### src/rtl/load_store_unit_if.sv
// Data-memory bus between the load/store unit (master) and the memory (slave).
interface load_store_unit_if;
  logic        bus_req_o;
  logic        bus_we_o;
  logic [31:0] bus_addr_o;
  logic [3:0]  bus_wstrb_o;
  logic [31:0] bus_wdata_o;
  logic        bus_ack_i;
  logic [31:0] bus_rdata_i;

  modport master (
    output bus_req_o, bus_we_o, bus_addr_o, bus_wstrb_o, bus_wdata_o,
    input  bus_ack_i, bus_rdata_i
  );

  modport slave (
    input  bus_req_o, bus_we_o, bus_addr_o, bus_wstrb_o, bus_wdata_o,
    output bus_ack_i, bus_rdata_i
  );
endinterface

### src/rtl/load_store_unit.sv
// RV32I load/store unit: one bus transaction per memory instruction, with
// alignment check, bus timeout and sign/zero extension of load data.
module load_store_unit #(
  parameter int unsigned TIMEOUT_CYCLES = 16
) (
  input  logic                  clk_i,
  input  logic                  rst_i,
  input  logic                  req_i,
  input  logic                  mem_wr_en_i,
  input  logic [3:0]            byte_en_i,
  input  logic                  signed_i,
  input  logic [31:0]           addr_i,
  input  logic [31:0]           wr_data_i,
  output logic                  stall_o,
  output logic [31:0]           rd_data_o,
  output logic                  rd_valid_o,
  output logic                  misaligned_o,
  output logic                  err_o,
  load_store_unit_if.master     bus
);

  localparam int unsigned CNT_W = (TIMEOUT_CYCLES < 2) ? 1 : $clog2(TIMEOUT_CYCLES);
  localparam logic [CNT_W-1:0] CNT_LAST = CNT_W'(TIMEOUT_CYCLES - 1);

  typedef enum logic [1:0] {IDLE, BUSY, DONE} state_t;

  state_t           state;
  logic [CNT_W-1:0] busy_cnt;
  logic             req_q;
  logic             we_q;
  logic [31:0]      addr_q;
  logic [3:0]       strb_q;
  logic [31:0]      wdata_q;
  logic [3:0]       size_q;
  logic             sgn_q;
  logic [1:0]       off_q;

  logic size_byte, size_half, size_word, legal, aligned, accept, reject;

  always_comb begin
    size_byte = (byte_en_i == 4'b0001);
    size_half = (byte_en_i == 4'b0011);
    size_word = (byte_en_i == 4'b1111);
    legal     = size_byte | size_half | size_word;
    aligned   = size_byte | (size_half & ~addr_i[0]) | (size_word & (addr_i[1:0] == 2'b00));
    accept    = (state == IDLE) & req_i & legal & aligned;
    reject    = (state == IDLE) & req_i & legal & ~aligned;
    stall_o   = accept | (state == BUSY);
  end

  assign bus.bus_req_o   = req_q;
  assign bus.bus_we_o    = we_q;
  assign bus.bus_addr_o  = addr_q;
  assign bus.bus_wstrb_o = strb_q;
  assign bus.bus_wdata_o = wdata_q;

  // Bring the addressed lane down to bit 0, then extend to 32 bits.
  function automatic logic [31:0] format_load(input logic [31:0] word,
                                              input logic [1:0]  off,
                                              input logic [3:0]  size,
                                              input logic        sgn);
    logic [31:0] shifted;
    shifted = word >> {off, 3'b000};
    case (size)
      4'b0001: format_load = {{24{sgn & shifted[7]}}, shifted[7:0]};
      4'b0011: format_load = {{16{sgn & shifted[15]}}, shifted[15:0]};
      default: format_load = shifted;
    endcase
  endfunction

  always_ff @(posedge clk_i or posedge rst_i) begin
    if (rst_i) begin
      state        <= IDLE;
      busy_cnt     <= '0;
      req_q        <= 1'b0;
      we_q         <= 1'b0;
      addr_q       <= '0;
      strb_q       <= '0;
      wdata_q      <= '0;
      size_q       <= '0;
      sgn_q        <= 1'b0;
      off_q        <= '0;
      rd_data_o    <= '0;
      rd_valid_o   <= 1'b0;
      misaligned_o <= 1'b0;
      err_o        <= 1'b0;
    end else begin
      rd_valid_o   <= 1'b0;
      misaligned_o <= 1'b0;
      err_o        <= 1'b0;
      case (state)
        IDLE: begin
          if (accept) begin
            state    <= BUSY;
            busy_cnt <= '0;
            req_q    <= 1'b1;
            we_q     <= mem_wr_en_i;
            addr_q   <= {addr_i[31:2], 2'b00};
            strb_q   <= byte_en_i << addr_i[1:0];
            wdata_q  <= wr_data_i << {addr_i[1:0], 3'b000};
            size_q   <= byte_en_i;
            sgn_q    <= signed_i;
            off_q    <= addr_i[1:0];
          end else if (reject) begin
            misaligned_o <= 1'b1;
          end
        end
        BUSY: begin
          // Ack is tested first so an ack on the final cycle wins over timeout.
          if (bus.bus_ack_i) begin
            req_q    <= 1'b0;
            busy_cnt <= '0;
            if (we_q) begin
              state <= IDLE;
            end else begin
              rd_data_o  <= format_load(bus.bus_rdata_i, off_q, size_q, sgn_q);
              rd_valid_o <= 1'b1;
              state      <= DONE;
            end
          end else if (busy_cnt == CNT_LAST) begin
            req_q    <= 1'b0;
            busy_cnt <= '0;
            err_o    <= 1'b1;
            state    <= IDLE;
          end else begin
            busy_cnt <= busy_cnt + CNT_W'(1);
          end
        end
        DONE:    state <= IDLE;
        default: state <= IDLE;
      endcase
    end
  end

endmodule

### src/flat_wrapper.sv
// flat-port wrapper written by rule: the top's interface ports become plain ports
module load_store_unit_flat 
#(
  parameter int unsigned TIMEOUT_CYCLES = 16
)
  (clk_i, rst_i, req_i, mem_wr_en_i, byte_en_i, signed_i, addr_i, wr_data_i, stall_o, rd_data_o, rd_valid_o, misaligned_o, err_o, bus_bus_req_o, bus_bus_we_o, bus_bus_addr_o, bus_bus_wstrb_o, bus_bus_wdata_o, bus_bus_ack_i, bus_bus_rdata_i);
  load_store_unit_if bus_i ();
  input  logic clk_i;
  input  logic rst_i;
  input  logic req_i;
  input  logic mem_wr_en_i;
  input  logic [3:0] byte_en_i;
  input  logic signed_i;
  input  logic [31:0] addr_i;
  input  logic [31:0] wr_data_i;
  output logic stall_o;
  output logic [31:0] rd_data_o;
  output logic rd_valid_o;
  output logic misaligned_o;
  output logic err_o;
  output wire logic [$bits(bus_i.bus_req_o)-1:0] bus_bus_req_o;
  output wire logic [$bits(bus_i.bus_we_o)-1:0] bus_bus_we_o;
  output wire logic [$bits(bus_i.bus_addr_o)-1:0] bus_bus_addr_o;
  output wire logic [$bits(bus_i.bus_wstrb_o)-1:0] bus_bus_wstrb_o;
  output wire logic [$bits(bus_i.bus_wdata_o)-1:0] bus_bus_wdata_o;
  input wire logic [$bits(bus_i.bus_ack_i)-1:0] bus_bus_ack_i;
  input wire logic [$bits(bus_i.bus_rdata_i)-1:0] bus_bus_rdata_i;
  assign bus_bus_req_o = bus_i.bus_req_o;
  assign bus_bus_we_o = bus_i.bus_we_o;
  assign bus_bus_addr_o = bus_i.bus_addr_o;
  assign bus_bus_wstrb_o = bus_i.bus_wstrb_o;
  assign bus_bus_wdata_o = bus_i.bus_wdata_o;
  assign bus_i.bus_ack_i = bus_bus_ack_i;
  assign bus_i.bus_rdata_i = bus_bus_rdata_i;
  load_store_unit #(.TIMEOUT_CYCLES(TIMEOUT_CYCLES)) u_core (.clk_i(clk_i), .rst_i(rst_i), .req_i(req_i), .mem_wr_en_i(mem_wr_en_i), .byte_en_i(byte_en_i), .signed_i(signed_i), .addr_i(addr_i), .wr_data_i(wr_data_i), .stall_o(stall_o), .rd_data_o(rd_data_o), .rd_valid_o(rd_valid_o), .misaligned_o(misaligned_o), .err_o(err_o), .bus(bus_i));
endmodule
### config.mk
export PLATFORM = asap7
export DESIGN_NAME = load_store_unit_flat
export DESIGN_NICKNAME = d
export VERILOG_FILES = /design/src/rtl/load_store_unit_if.sv /design/src/rtl/load_store_unit.sv /design/src/flat_wrapper.sv
export SDC_FILE = /design/constraint.sdc
export NUM_CORES = 1
export LEC_CHECK = 0
export CAP_MARGIN = 20
export CORE_MARGIN = 1
export CORE_UTILIZATION = 60
export CORNER = TC
export CTS_CLUSTER_DIAMETER = 8
export DETAILED_ROUTE_END_ITERATION = 12
export DONT_BUFFER_PORTS = 1
export PLACE_DENSITY = 0.78
export SYNTH_ARGS = -nofsm -noshare
export SYNTH_HDL_FRONTEND = slang
export SYNTH_SLANG_ARGS = --single-unit
### constraint.sdc
# times in ps, capacitances in fF
create_clock -name clk_i -period 470 [get_ports clk_i]
set_input_delay 94 -clock clk_i [delete_from_list [all_inputs] [get_ports clk_i]]
set_output_delay 94 -clock clk_i [all_outputs]
set_load 10 [all_outputs]
# Word-level counts from Yosys, hierarchy flattened
# Index checks and enable logic that the tools add are counted.
[word_totals]
reg_bits = 116
word_cells = 74
input_bits = 106
[classes]
muxes = 23
reduce_logical = 8
n_eq_ne = 9
n_shift = 3
bitwise_logic = 16
add_sub_neg = 1
[op_table]
columns = ["op", "n"]
rows = [
  ["$pmux 32 s2", 1],
  ["$shl 32x5->32", 1],
  ["$shr 32x5->32", 1],
  ["$mux 1", 12],
  ["$mux 4", 3],
  ["$and 1x1->1", 8],
  ["$eq 4x1->1 const B", 2],
  ["$eq 4x2->1 const B", 2],
  ["$eq 4x4->1 const B", 2],
  ["$mux 2", 4],
  ["$pmux 4 s2", 1],
  ["$reduce_and 2->1", 3],
  ["$reduce_and 3->1", 2],
  ["$or 1x1->1", 5],
  ["$add 4x1->4 const B", 1],
  ["$logic_not 2->1", 2],
  ["$pmux 2 s2", 1],
  ["$shl 4x2->4", 1],
  ["$ne 3x3->1 const B", 1],
  ["$not 1->1", 3],
  ["$eq 2x1->1 const B", 1],
  ["$ne 2x1->1 const B", 1],
  ["$pmux 1 s2", 1],
  ["$reduce_bool 2->1", 1],
]

# Longest topological paths before layout
# Gate-level depths: netlist of run 1.
[depth]
word_depth = 9
mapped_depth = 8
mapped_depth_nobuf = 6

# Least setup slack after synthesis of run 1
# OpenSTA, ideal clock, no wires.
[synth_timing]
path_kind = "input to output"
start = "input addr_i[1]"
end = "output stall_o"
arrival_time_ps = 251.9
path_buffers = 1
path_stages = 5
t_required_ps = 376.0
path_slack_ps = 124.1
cell_sequence = "NOR2x1 -> AND3x2 -> OAI21x1 -> BUFx3 -> NAND2x2"
[synth_between]
elab_chain_cells = 5
[synth_lines]
columns = ["element", "line", "text"]
rows = [
  ["start, declared", "flat_wrapper.sv:14", "input logic [31:0] addr_i;"],
  ["$logic_not 2->1", "load_store_unit.sv:45", "aligned = size_byte | (size_half & ~addr_i[0]) | (size_word & (addr_i[1:0] == 2'b00));"],
  ["$and 1x1->1", "load_store_unit.sv:45", ""],
  ["$or 1x1->1", "load_store_unit.sv:45", ""],
  ["$and 1x1->1", "load_store_unit.sv:46", "accept = (state == IDLE) & req_i & legal & aligned;"],
  ["$or 1x1->1", "load_store_unit.sv:48", "stall_o = accept | (state == BUSY);"],
  ["end, declared", "flat_wrapper.sv:16", "output logic stall_o;"],
]
# No other way between the ends.

# Worst setup path after layout of run 1
[layout_timing]
start = "register u_core.state[1]"
end = "output stall_o"
[layout_between]
elab_chain_cells = 5
[layout_lines]
columns = ["element", "line", "text"]
rows = [
  ["start, declared", "load_store_unit.sv:27", "state_t state;"],
  ["start signal, assigned", "load_store_unit.sv:73", "state <= IDLE;"],
  ["start signal, assigned", "load_store_unit.sv:94", "state <= BUSY;"],
  ["start signal, assigned", "load_store_unit.sv:114", "state <= IDLE;"],
  ["$logic_not 2->1", "load_store_unit.sv:46", ""],
  ["$and 1x1->1 (3 in a row)", "load_store_unit.sv:46", ""],
  ["$or 1x1->1 (*)", "load_store_unit.sv:48", ""],
]
# Mark *: on every way between the ends. The rest lies on a longest branch, timed or not.

==> results.txt, run 1 <==
* Ratio of routed vias to standard cells: 7.29
- Leakage: 0.0700 uW
* Number of hold-repair buffers added at the cts stage: 0
- The most critical setup path has its startpoint at u_core.state[1].
- Clock latency on the worst-skew pair: 82 ps
- Maximum number of pins on one net before global-route repair: 80
- After detailed routing, the number of remaining DRC violations is 0.
- After synthesis the netlist holds a flip-flop and latch count of 116.
- Timing endpoint of the critical path: stall_o
- A synthesized cell averages 0.137 um2.
- Share of the yosys chip area belonging to registers: 0.485
- Internal power comes to 622 uW.
- In this run the vertical extent of the chip is 14.3 um.
- For this run, the number of standard cells in the final layout without fillers is 865.
* Part of the power in registers: 0.323
- # diodes: 0
- Type of destination of the critical path: output port
- On the critical path, the stage with the largest delay is an instance of DFFASRHQNx1_ASAP7_75t_R.
* Share of Yosys cell area claimed by the top area cell type: 0.485
* Global-route wire length before repair: 3020 um
- For this run, the number of Yosys warnings is 1.
- Post-Place Cells: 836
- Minimum clock period: 379 ps
- After detailed routing, the wire length on M2 is 647 um.
- The final-report hold violation count was 0.
- The setup check on the worst reg-to-reg path leaves a slack of 126 ps.
- Sink Count: 116
- Worst-path fanout max: 4
- After clock tree synthesis, the clock-pin slew on the worst setup and hold paths is 14 ps.
* Highest cell delay on the worst timing path: 75 ps
- Setup total negative slack on the finished layout was measured at 0 ps.
* Port Buf Inserts: 0
- For this run, the post-layout net count is 871.
* M3 routed WL: 836 um
- The share of total power dissipated in combinational logic is 0.383.
- By instance count, the leading cell after synthesis is INVx1_ASAP7_75t_R.
- In this run the standard cell core region covers 149 um2.
- Summed over all nets, the half-perimeter wirelength after detailed placement is 1480 um.
* First-pass iteration count of the detailed router: 4
* I/O Pins: 212
- Relative to the synthesized area, the layout overhead comes to 11.5%.
* Via count of the first global-routing pass: 5811
- For this run the aggregate overflow at the end of global routing stands at 0.
- Post-Route Skew: 4.87 ps
- Number of gates given a new drive strength after cts: 0
- Clock buffers created by TritonCTS: 17
* Via total after detailed routing: 6302
* # setup viols final: 0
- The die covers 204 um2.
- In the final layout, the share of cells above drive strength 1 is 0.284.
- The flow ran to the end, and the final reports show no timing, DRC or antenna violations.
* Net switching share of the total power: 0.431
* Max Clk Rate: 2.64 GHz
* CTS tree: built
- Crit path launch type: flop
* Synth area leader: DFFASRHQNx1_ASAP7_75t_R
- After clock tree synthesis, the setup repair step added 0 buffers.
- Wires add up to 1940 um.
- Initial core utilization: 0.608
- Final critical-path share of the clock period: 0.807
* Worst min-delay path startpoint: bus_bus_ack_i
- Instance count on the critical path: 4
* Routability Congestion: 0.598
- At the end of the flow the core is filled with cells to 0.678.
- The number of cells on the worst reg-to-reg path is 5.
- Number of levels the H-tree was split into: 4
- Origin of the critical flop-to-flop path: u_core.off_q[0]
- Routed length on M4: 296 um
- The worst-case IR drop observed on VDD is 0.00315 V.
- Max-slew headroom at the worst pin: 0.316
- HP Class: input port to flop
* RSZ-0062 raised after global routing: false
* Primary flip-flop cell chosen by synthesis mapping: DFFASRHQNx1_ASAP7_75t_R
- Clock network power share: 0.294
- Async SR Flop Fraction: 1.00
- Number of slew-limit violations in the final report: 0
- Tot GR Track Use: 0.115
* WS Path Type: flop to output port
- DRC violation total after the first TritonRoute iteration: 158
- In this run the core area contains 45 standard-cell rows.
- The tree is rooted in a BUFx4_ASAP7_75t_R.
- Max Buffers Root-to-Sink: 2
- Dividing the detail-routed wire length by the instance count gives 2.25 um.
* Areal power density over the cells: 10800 nW/um2
* Critical path buffers and inverters: 0
* Post-detailed-route count of antenna-violating nets: 0
* Switching power of the nets: 472 uW
* Reg2reg end: u_core.rd_data_o[18]
- From left edge to right edge, the die measures 14.3 um.
* Number of unique standard cell types used by synthesis: 29
- Data arrives at the worst endpoint at 285 ps.
- Required time reported for the critical path endpoint: 376 ps
- Slew at the pin closest to its max-slew limit: 219 ps
- The kind of cell with the highest combined delay along the critical path is simple AND/OR/NAND/NOR gates.
* Critical path, cell by cell: AND4x1 > OA21x2 > OAI21x1 > NAND2x2
- Cell count after synthesis: 662
- Largest cells by area after synthesis: DFFASRHQNx1_ASAP7_75t_R 49%, AO21x1_ASAP7_75t_R 8.3%, AND2x2_ASAP7_75t_R 7.0%
* Total standard cell area after synthesis: 90.6 um2
- Number of max-cap violations: 0
- List of most frequent post-synthesis cells: 119 x INVx1_ASAP7_75t_R, 116 x DFFASRHQNx1_ASAP7_75t_R, 86 x AO21x1_ASAP7_75t_R, 73 x AND2x2_ASAP7_75t_R, 50 x OA21x2_ASAP7_75t_R
## flip-flops by register name (all words and copies together) (netlist names), 2 cells and up
signal                  flops
u_core.bus.bus_wdata_o     32
u_core.rd_data_o           32
u_core.bus.bus_addr_o      30
u_core.bus.bus_wstrb_o      4
u_core.busy_cnt             4
u_core.size_q               4
u_core.off_q                2
u_core.state                2
## layer usage
metal	vias to the layer above	GRT usage
M1	2227	-
M2	3324	0.256
M3	599	0.204
M4	150	0.0541
M5	2	0.0610
M6	0	0
M7	-	0
## kinds of logic (layout without fill, tap and decap cells)
group / count (synthesis) / in the layout / share of synthesized area
DFF: 116 / 116 / 0.485
buffers and inverters: 162 / 159 / 0.0946
other: 2 / 118 / 0.000966
AOI/OAI and AO/OA: 207 / 207 / 0.248
and+or+nand+nor: 175 / 175 / 0.171
## layout make-up
class                           count  area [um2]
Fill cell                         821        48.0
Tap cell                           90        2.62
Inverter                          122        5.41
Clock buffer                       23        4.53
Clock inverter                      6       0.496
Sequential cell                   116        44.0
Multi-Input combinational cell    382        38.0
Timing Repair Buffer                8       0.816
Tie cell                          118        5.16
## power groups by stage
stage	sequential (uW)	combinational, uW	clock [uW]
finish	353	419	322
global route	357	431	335
CTS	354	419	325
detailed placement	358	418	0
global placement	357	415	0
floorplan	352	402	0
## cell usage in the layout, fill, tap and decap left out, types with 9 or more instances in the layout
master,count
TIEHIx1_ASAP7_75t_R,116
AO21x1_ASAP7_75t_R,86
DFFASRHQNx1_ASAP7_75t_R,116
OA211x2_ASAP7_75t_R,11
AND3x1_ASAP7_75t_R,10
AO22x1_ASAP7_75t_R,17
INVx1_ASAP7_75t_R,118
AND2x2_ASAP7_75t_R,73
AO221x1_ASAP7_75t_R,9
OA21x2_ASAP7_75t_R,50
BUFx10_ASAP7_75t_R,20
NAND2x1_ASAP7_75t_R,36
OR2x2_ASAP7_75t_R,40
AOI22x1_ASAP7_75t_R,25
## metrics by stage
| step | power (uW) | area, um2 | setup WS [ps] | hold WS, ps |
|---|---|---|---|---|
| 2_1_floorplan | 754 | 95.7 | 65.4 | 54.4 |
| 3_3_place_gp | 773 | 96.0 | 117 | 55.9 |
| 3_5_place_dp | 777 | 96.0 | 109 | 57.1 |
| 4_1_cts | 1100 | 101 | 90.0 | 14.3 |
| 5_1_grt | 1120 | 101 | 79.1 | 11.1 |
| 6_report | 1090 | 101 | 90.9 | 16.5 |
## worst min path at each step
| stage | endpoint | cells past startpoint | slack, ps |
|---|---|---|---|
| finish | u_core.err_o | 2 | 16 |
| global route | u_core.err_o | 2 | 11 |
| CTS | u_core.err_o | 2 | 14 |
| detailed placement | u_core.busy_cnt[3] | 1 | 57 |
| global placement | u_core.busy_cnt[3] | 1 | 56 |
| floorplan | u_core.busy_cnt[3] | 1 | 54 |
Power figures use the tool's default switching activity.
==> inputs of run 2 (changes only) <==
clock period = 380 ps   (was 470 ps; I/O delays follow)
==> run 2 against run 1 <==
  * Sequential power rose by 24%
  * Flip-flop and latch count did not move
  * Wire length rose by 0.82%
  * Clock skew increased by 0.82 ps
  * Power grew 23%
  * Core utilization is 0.72 points higher
  * Final cell count up 2.0%
  * Global-route usage up 0.076 points
  * First-iteration DRC count is 0.63% lower
  * Count of clock-buffer cells in the layout down 1
  * Via count is 1.1% higher
  * Critical path type unchanged
==> results.txt, run 2 (synthesis results as in run 1) <==
- Horizontal extent of the die: 14.3 um
- Run status: complete, no violations
- Tot GR Track Use: 0.116
- In this run the post-CTS setup repair buffer count came out at 0.
- Initial core utilization: 0.608
* Areal power density over the cells: 13200 nW/um2
- Minimum clock period: 359 ps
- Growth of design area from synthesis to finish: 12.6%
- Full die area: 204 um2
- The first global-routing pass estimated 3030 um of wire.
- The clock tree synthesis step divided the H-tree into 4 levels.
- Port Buf Inserts: 0
- Routability-driven placement finished with a final weighted congestion of 0.592.
- WS Path Type: flop to output port
- Via total after detailed routing: 6370
* Highest cell delay on the worst timing path: 74 ps
* Total detailed-routing wirelength: 1960 um
* I/O Pins: 212
- Max Clk Rate: 2.78 GHz
- Measured against its own limit, the worst slew margin works out to 0.458.
- Buffers inserted during clock tree synthesis total 17.
* Number of hold-repair buffers added at the cts stage: 6
- Setup total negative slack on the finished layout was measured at 0 ps.
- Together, buffers and inverters on the worst path number 0.
- Worst path arrival time: 283 ps
- The repair_antennas step left the layout with diodes totalling 0.
- The cell sitting at the root of the clock tree is a BUFx4_ASAP7_75t_R.
* Total congestion overflow: 0
- Via count of the first global-routing pass: 5864
- For this run, global-route usage on M3 was measured as 0.209.
- After the first detailed-routing iteration, the DRC count stood at 157.
* Number of slew-limit violations in the final report: 0
* HP Class: input port to asynchronous set/reset pin
- Leakage: 0.0711 uW
* First-pass iteration count of the detailed router: 4
* Ratio of routed vias to standard cells: 7.22
- The final-report hold violation count came to 0.
- Cell family with the largest share of critical-path delay: simple AND/OR/NAND/NOR gates
- M4 Resource Use GR: 0.0560
- Clock tree synthesis found a total of 116 sinks.
* Most frequent cells in the layout: 118 x INVx1_ASAP7_75t_R, 116 x DFFASRHQNx1_ASAP7_75t_R, 116 x TIEHIx1_ASAP7_75t_R
- Peak supply drop: 0.00363 V
- Avg WL per Cell: 2.22 um
- Type of destination of the critical path: output port
* Clock-pin transition on the worst setup and hold timing paths: 14 ps
- DRC violations left: 0
* Number of gates given a new drive strength after cts: 0
- The initialized floorplan defines 45 standard-cell rows.
- Detailed placement finished with a half-perimeter wire length of 1480 um.
- Required time reported for the critical path endpoint: 304 ps
- Worst-path fanout max: 4
- Leaving out fill and tap cells, the most frequent cell in the layout is INVx1_ASAP7_75t_R.
- The worst register-to-register path has a setup slack of 42 ps.
- Measured along the y axis, the die boundary spans 14.3 um.
- The count of nets left with antenna violations once routing finished came out at 0.
- Setup repair after global routing left no endpoint under its margin.
* Maximum number of pins on one net before global-route repair: 57
* CTS tree: built
- Fraction of layout cells with a size suffix above 1: 0.299
- Critical path, cell by cell: AND4x1 > OA21x2 > OAI21x1 > NAND2x2
- The clock reaches the later pin of the worst-skew pair after 83 ps.
* Crit path launch type: flop
- Final critical-path share of the clock period: 0.945
- The slowest stage of the critical path belongs to the cell DFFASRHQNx1_ASAP7_75t_R.
* Post-Route Skew: 5.69 ps
- Fraction of M2 tracks used by global routing: 0.249
- # setup viols final: 0
* Max Buffers Root-to-Sink: 2
* Overall power consumption: 1350 uW
- Number of max-cap violations: 0
- Final core occ: 0.685
- After global routing, the most crowded layer is M2.
* Slew at the pin closest to its max-slew limit: 174 ps
- Floorplan Core Area: 149 um2
* Count of nets after finishing: 885
==> run 2: cell count changes in the layout (fill, tap and decap cells not counted), sizes merged <==
cell,previous run,this run
BUF,31,44
INV,128,132
==> run 2: cell type report <==
type,count,area (um2)
Fill cell,837,46.9
Sequential cell,116,44.0
Multi-Input combinational cell,382,38.0
Inverter,122,5.41
Tie cell,118,5.16
Clock buffer,22,4.10
Tap cell,90,2.62
Timing Repair Buffer,22,1.95
Clock inverter,10,0.875
==> run 2: worst paths after layout <==
path                                      from                          to  cells past startpoint
setup / recovery               u_core.state[1]                     stall_o                      4
hold / removal                           rst_i   u_core.bus.bus_wdata_o[2]                      1
setup reg to reg               u_core.off_q[0]        u_core.rd_data_o[24]                      5
hold reg to reg             u_core.busy_cnt[3]          u_core.busy_cnt[3]                      1
max in group asynchronous                rst_i  u_core.bus.bus_wdata_o[29]                      2
min in group clk_i         bus_bus_rdata_i[24]        u_core.rd_data_o[24]                      2
==> run 2: power by group <==
| part | internal [uW] | switching, uW |
|---|---|---|
| clock | 232 | 157 |
| combinational | 127 | 395 |
| sequential | 394 | 42.7 |
| total | 753 | 594 |
==> run 2: metal layers <==
layer,routed length [um],part of all wire
M4,303,0.15
M2,618,0.32
M7,0,0
M6,0,0
M5,165,0.084
M3,871,0.44
==> run 2: metrics by stage <==
stage	setup WS [ps]	cell area, um2	hold WS, ps	instances
floorplan	70.1	95.7	54.4	778
global placement	52.6	96.4	56.3	840
detailed placement	46.5	96.4	57.4	840
CTS	16.6	102	0.168	878
global route	8.81	102	0.152	882
finish	20.8	102	3.61	882
==> inputs of run 3 (changes only) <==
BUFFER_PORTS_ARGS = -buffer_cell BUFx2_ASAP7_75t_R   (was unset)
CORE_UTILIZATION = 53   (was 60)
DONT_BUFFER_PORTS = unset   (was 1)
PLACE_DENSITY = 0.82   (was 0.78)
==> run 3 against run 2 <==
  * Critical path depth grew 1
  * Clock skew shrank 0.99 ps
  * Die area grew 11%
  * Clock power grew 9.0%
  * Count of clock-buffer cells in the layout grew 5
  * Largest cell class unchanged
==> results.txt, run 3 (synthesis results as in run 1) <==
- Sink Count: 116
- Minimum clock period: 364 ps
- Post-detailed-route count of antenna-violating nets: 0
* Ratio of routed vias to standard cells: 6.57
- Clock latency on the worst-skew pair: 82 ps
- Post-Route Skew: 4.70 ps
- Measured on the finished design, the core utilization comes to 0.696.
* Port Buf Inserts: 209
* Full die area: 227 um2
- The first detailed-routing pass ran for 4 iterations.
- After floorplanning, the core was divided into 48 placement rows.
- Most frequent cells in the layout: 210 x BUFx2_ASAP7_75t_R, 118 x INVx1_ASAP7_75t_R, 116 x DFFASRHQNx1_ASAP7_75t_R, 116 x TIEHIx1_ASAP7_75t_R, 86 x AO21x1_ASAP7_75t_R
- The die is 15.1 um wide.
* Crit path launch type: flop
- The number of global-route vias before repair came to 6619.
- Detailed placer's ending HPWL: 1570 um
* Minimum hold slack: 17.6 ps
- Max Buffers Root-to-Sink: 2
- After detailed routing, the number of remaining DRC violations is 0.
- The final-report hold violation count was 0.
- The initial utilization of the core area, before any placement, comes to 0.537.
* Growth of design area from synthesis to finish: 29.5%
* Max-slew headroom at the worst pin: 0.511
- Run status: complete, no violations
- The worst setup path is captured at an output port.
- I/O Pins: 212
- The first global-routing pass estimated 3280 um of wire.
- The critical path in this run is classified as flop to output port.
* Max Clk Rate: 2.75 GHz
- Highest cell delay on the worst timing path: 67 ps
- Number of slew-limit violations in the final report: 0
- Among all stages on the critical path, the largest delay is contributed by DFFASRHQNx1_ASAP7_75t_R.
- Leaving out fill and tap cells, the most frequent cell in the layout is BUFx2_ASAP7_75t_R.
- Maximum number of pins on one net before global-route repair: 80
* Fraction of layout cells with a size suffix above 1: 0.441
* Worst-path fanout max: 4
- Across the run, the number of max-cap violations was 0.
- Setup violations remaining at the end of the flow were counted as 0.
- Via total after detailed routing: 7144
* Total detailed-routing wirelength: 2100 um
- HP Class: input port to flop
- Total congestion overflow: 0
- The floorplan step set the die height to 15.1 um.
* Number of hold-repair buffers added at the cts stage: 0
- The number of antenna diodes in the final layout is 0.
- The clock tree synthesis step divided the H-tree into 4 levels.
- The tree is rooted in a BUFx4_ASAP7_75t_R.
* Footprint of the flip-flops and latches: 44.0 um2
* Peak supply drop: 0.00348 V
- For flop-to-flop paths, the worst setup slack is 58 ps.
- Areal power density over the cells: 12600 nW/um2
- TritonCTS built the clock tree.
* Leakage: 0.0880 uW
* Final total negative setup slack: 0 ps
- For the worst setup path, the data arrival time is 288 ps.
- For this run, the total global-route usage over all layers was measured as 0.113.
- DRC violation total after the first TritonRoute iteration: 190
- For this run, the number of standard cells in the final layout without fillers is 1088.
- The multi-input combinational cells in the finished layout cover a total of 38.0 um2.
- Fill cell count: 942
* Slew at the pin closest to its max-slew limit: 157 ps
* RSZ-0062 raised after global routing: false
* Clock buffers created by TritonCTS: 17
- Floorplan Core Area: 169 um2
- Count of nets after finishing: 1085
- After clock tree synthesis, the clock-pin slew on the worst setup and hold paths is 14 ps.
- Routability Congestion: 0.589
- The critical path goes through AND4x1 > OA21x2 > OAI21x1 > NAND2x2 > BUFx3.
* Required time reported for the critical path endpoint: 304 ps
* Final critical-path share of the clock period: 0.957
- Avg WL per Cell: 1.93 um
- Post-Place Cells: 1055
run 3: cell count changes in the layout (fill, tap and decap cells not counted):
cell	change
BUFx2_ASAP7_75t_R	+198
BUFx8_ASAP7_75t_R	+3
INVx5_ASAP7_75t_R	-3
INVx4_ASAP7_75t_R	+1
BUFx10_ASAP7_75t_R	+2
INVx6_ASAP7_75t_R	-1
BUFx6f_ASAP7_75t_R	+1
INVx3_ASAP7_75t_R	-2
BUFx3_ASAP7_75t_R	+1
run 3: per-stage QoR:
stage	cell area, um2	total power (uW)	setup slack [ps]
2_1_floorplan	95.7	931	70.1
3_3_place_gp	112	1060	58.6
3_5_place_dp	112	1060	55.7
4_1_cts	117	1480	4.48
5_1_grt	117	1520	3.99
6_report	117	1480	16.3
run 3: worst max-delay path, delay by kind of cell (launching register included):
family | cells | cell delay, ps
buffers and inverters | 1 | 33
DFF | 1 | 67
and+or+nand+nor | 2 | 57
AOI/OAI and AO/OA | 2 | 46
run 3: final timing paths:
| check | startpoint | end | depth (start not counted) |
|---|---|---|---|
| setup / recovery | u_core.state[1] | stall_o | 5 |
| hold / removal | bus_bus_ack_i | u_core.err_o | 3 |
| setup reg to reg | u_core.off_q[1] | u_core.rd_data_o[22] | 5 |
| hold reg to reg | u_core.busy_cnt[3] | u_core.busy_cnt[3] | 1 |
| max in group asynchronous | rst_i | u_core.rd_data_o[7] | 3 |
| min in group asynchronous | rst_i | u_core.bus.bus_addr_o[22] | 2 |
run 3: layout make-up:
cell class,count,share of cell area
multi-input combinational,382,0.324
tap,96,0.0239
sequential,116,0.375
tie,118,0.0440
inverter,122,0.0461
clock buffer,27,0.0429
timing repair buffer,222,0.142
clock inverter,5,0.00335
run 3: repair_timing:
action / in CTS / in global routing
gates resized for setup: 1 / 0
setup endpoints to repair: 1 / 1
hold endpoints to repair: 0 / 0
cloned: 0 / 0
setup buffers: 0 / 1
run 3: power breakdown:
part           internal, uW  total (uW)  switching [uW]
logic                   196         618             422
clock network           272         424             151
registers               394         436            41.2
total                   863        1480             614
run 3: per-layer routing:
layer,up-vias,wire (um),global-route usage,part of all wire
M4,110,321,0.0592,0.15
M1,2658,-,-,-
M2,3827,718,0.250,0.34
M3,549,960,0.209,0.46
M7,-,0,0,0
M6,0,0,0,0
M5,0,103,0.0415,0.049
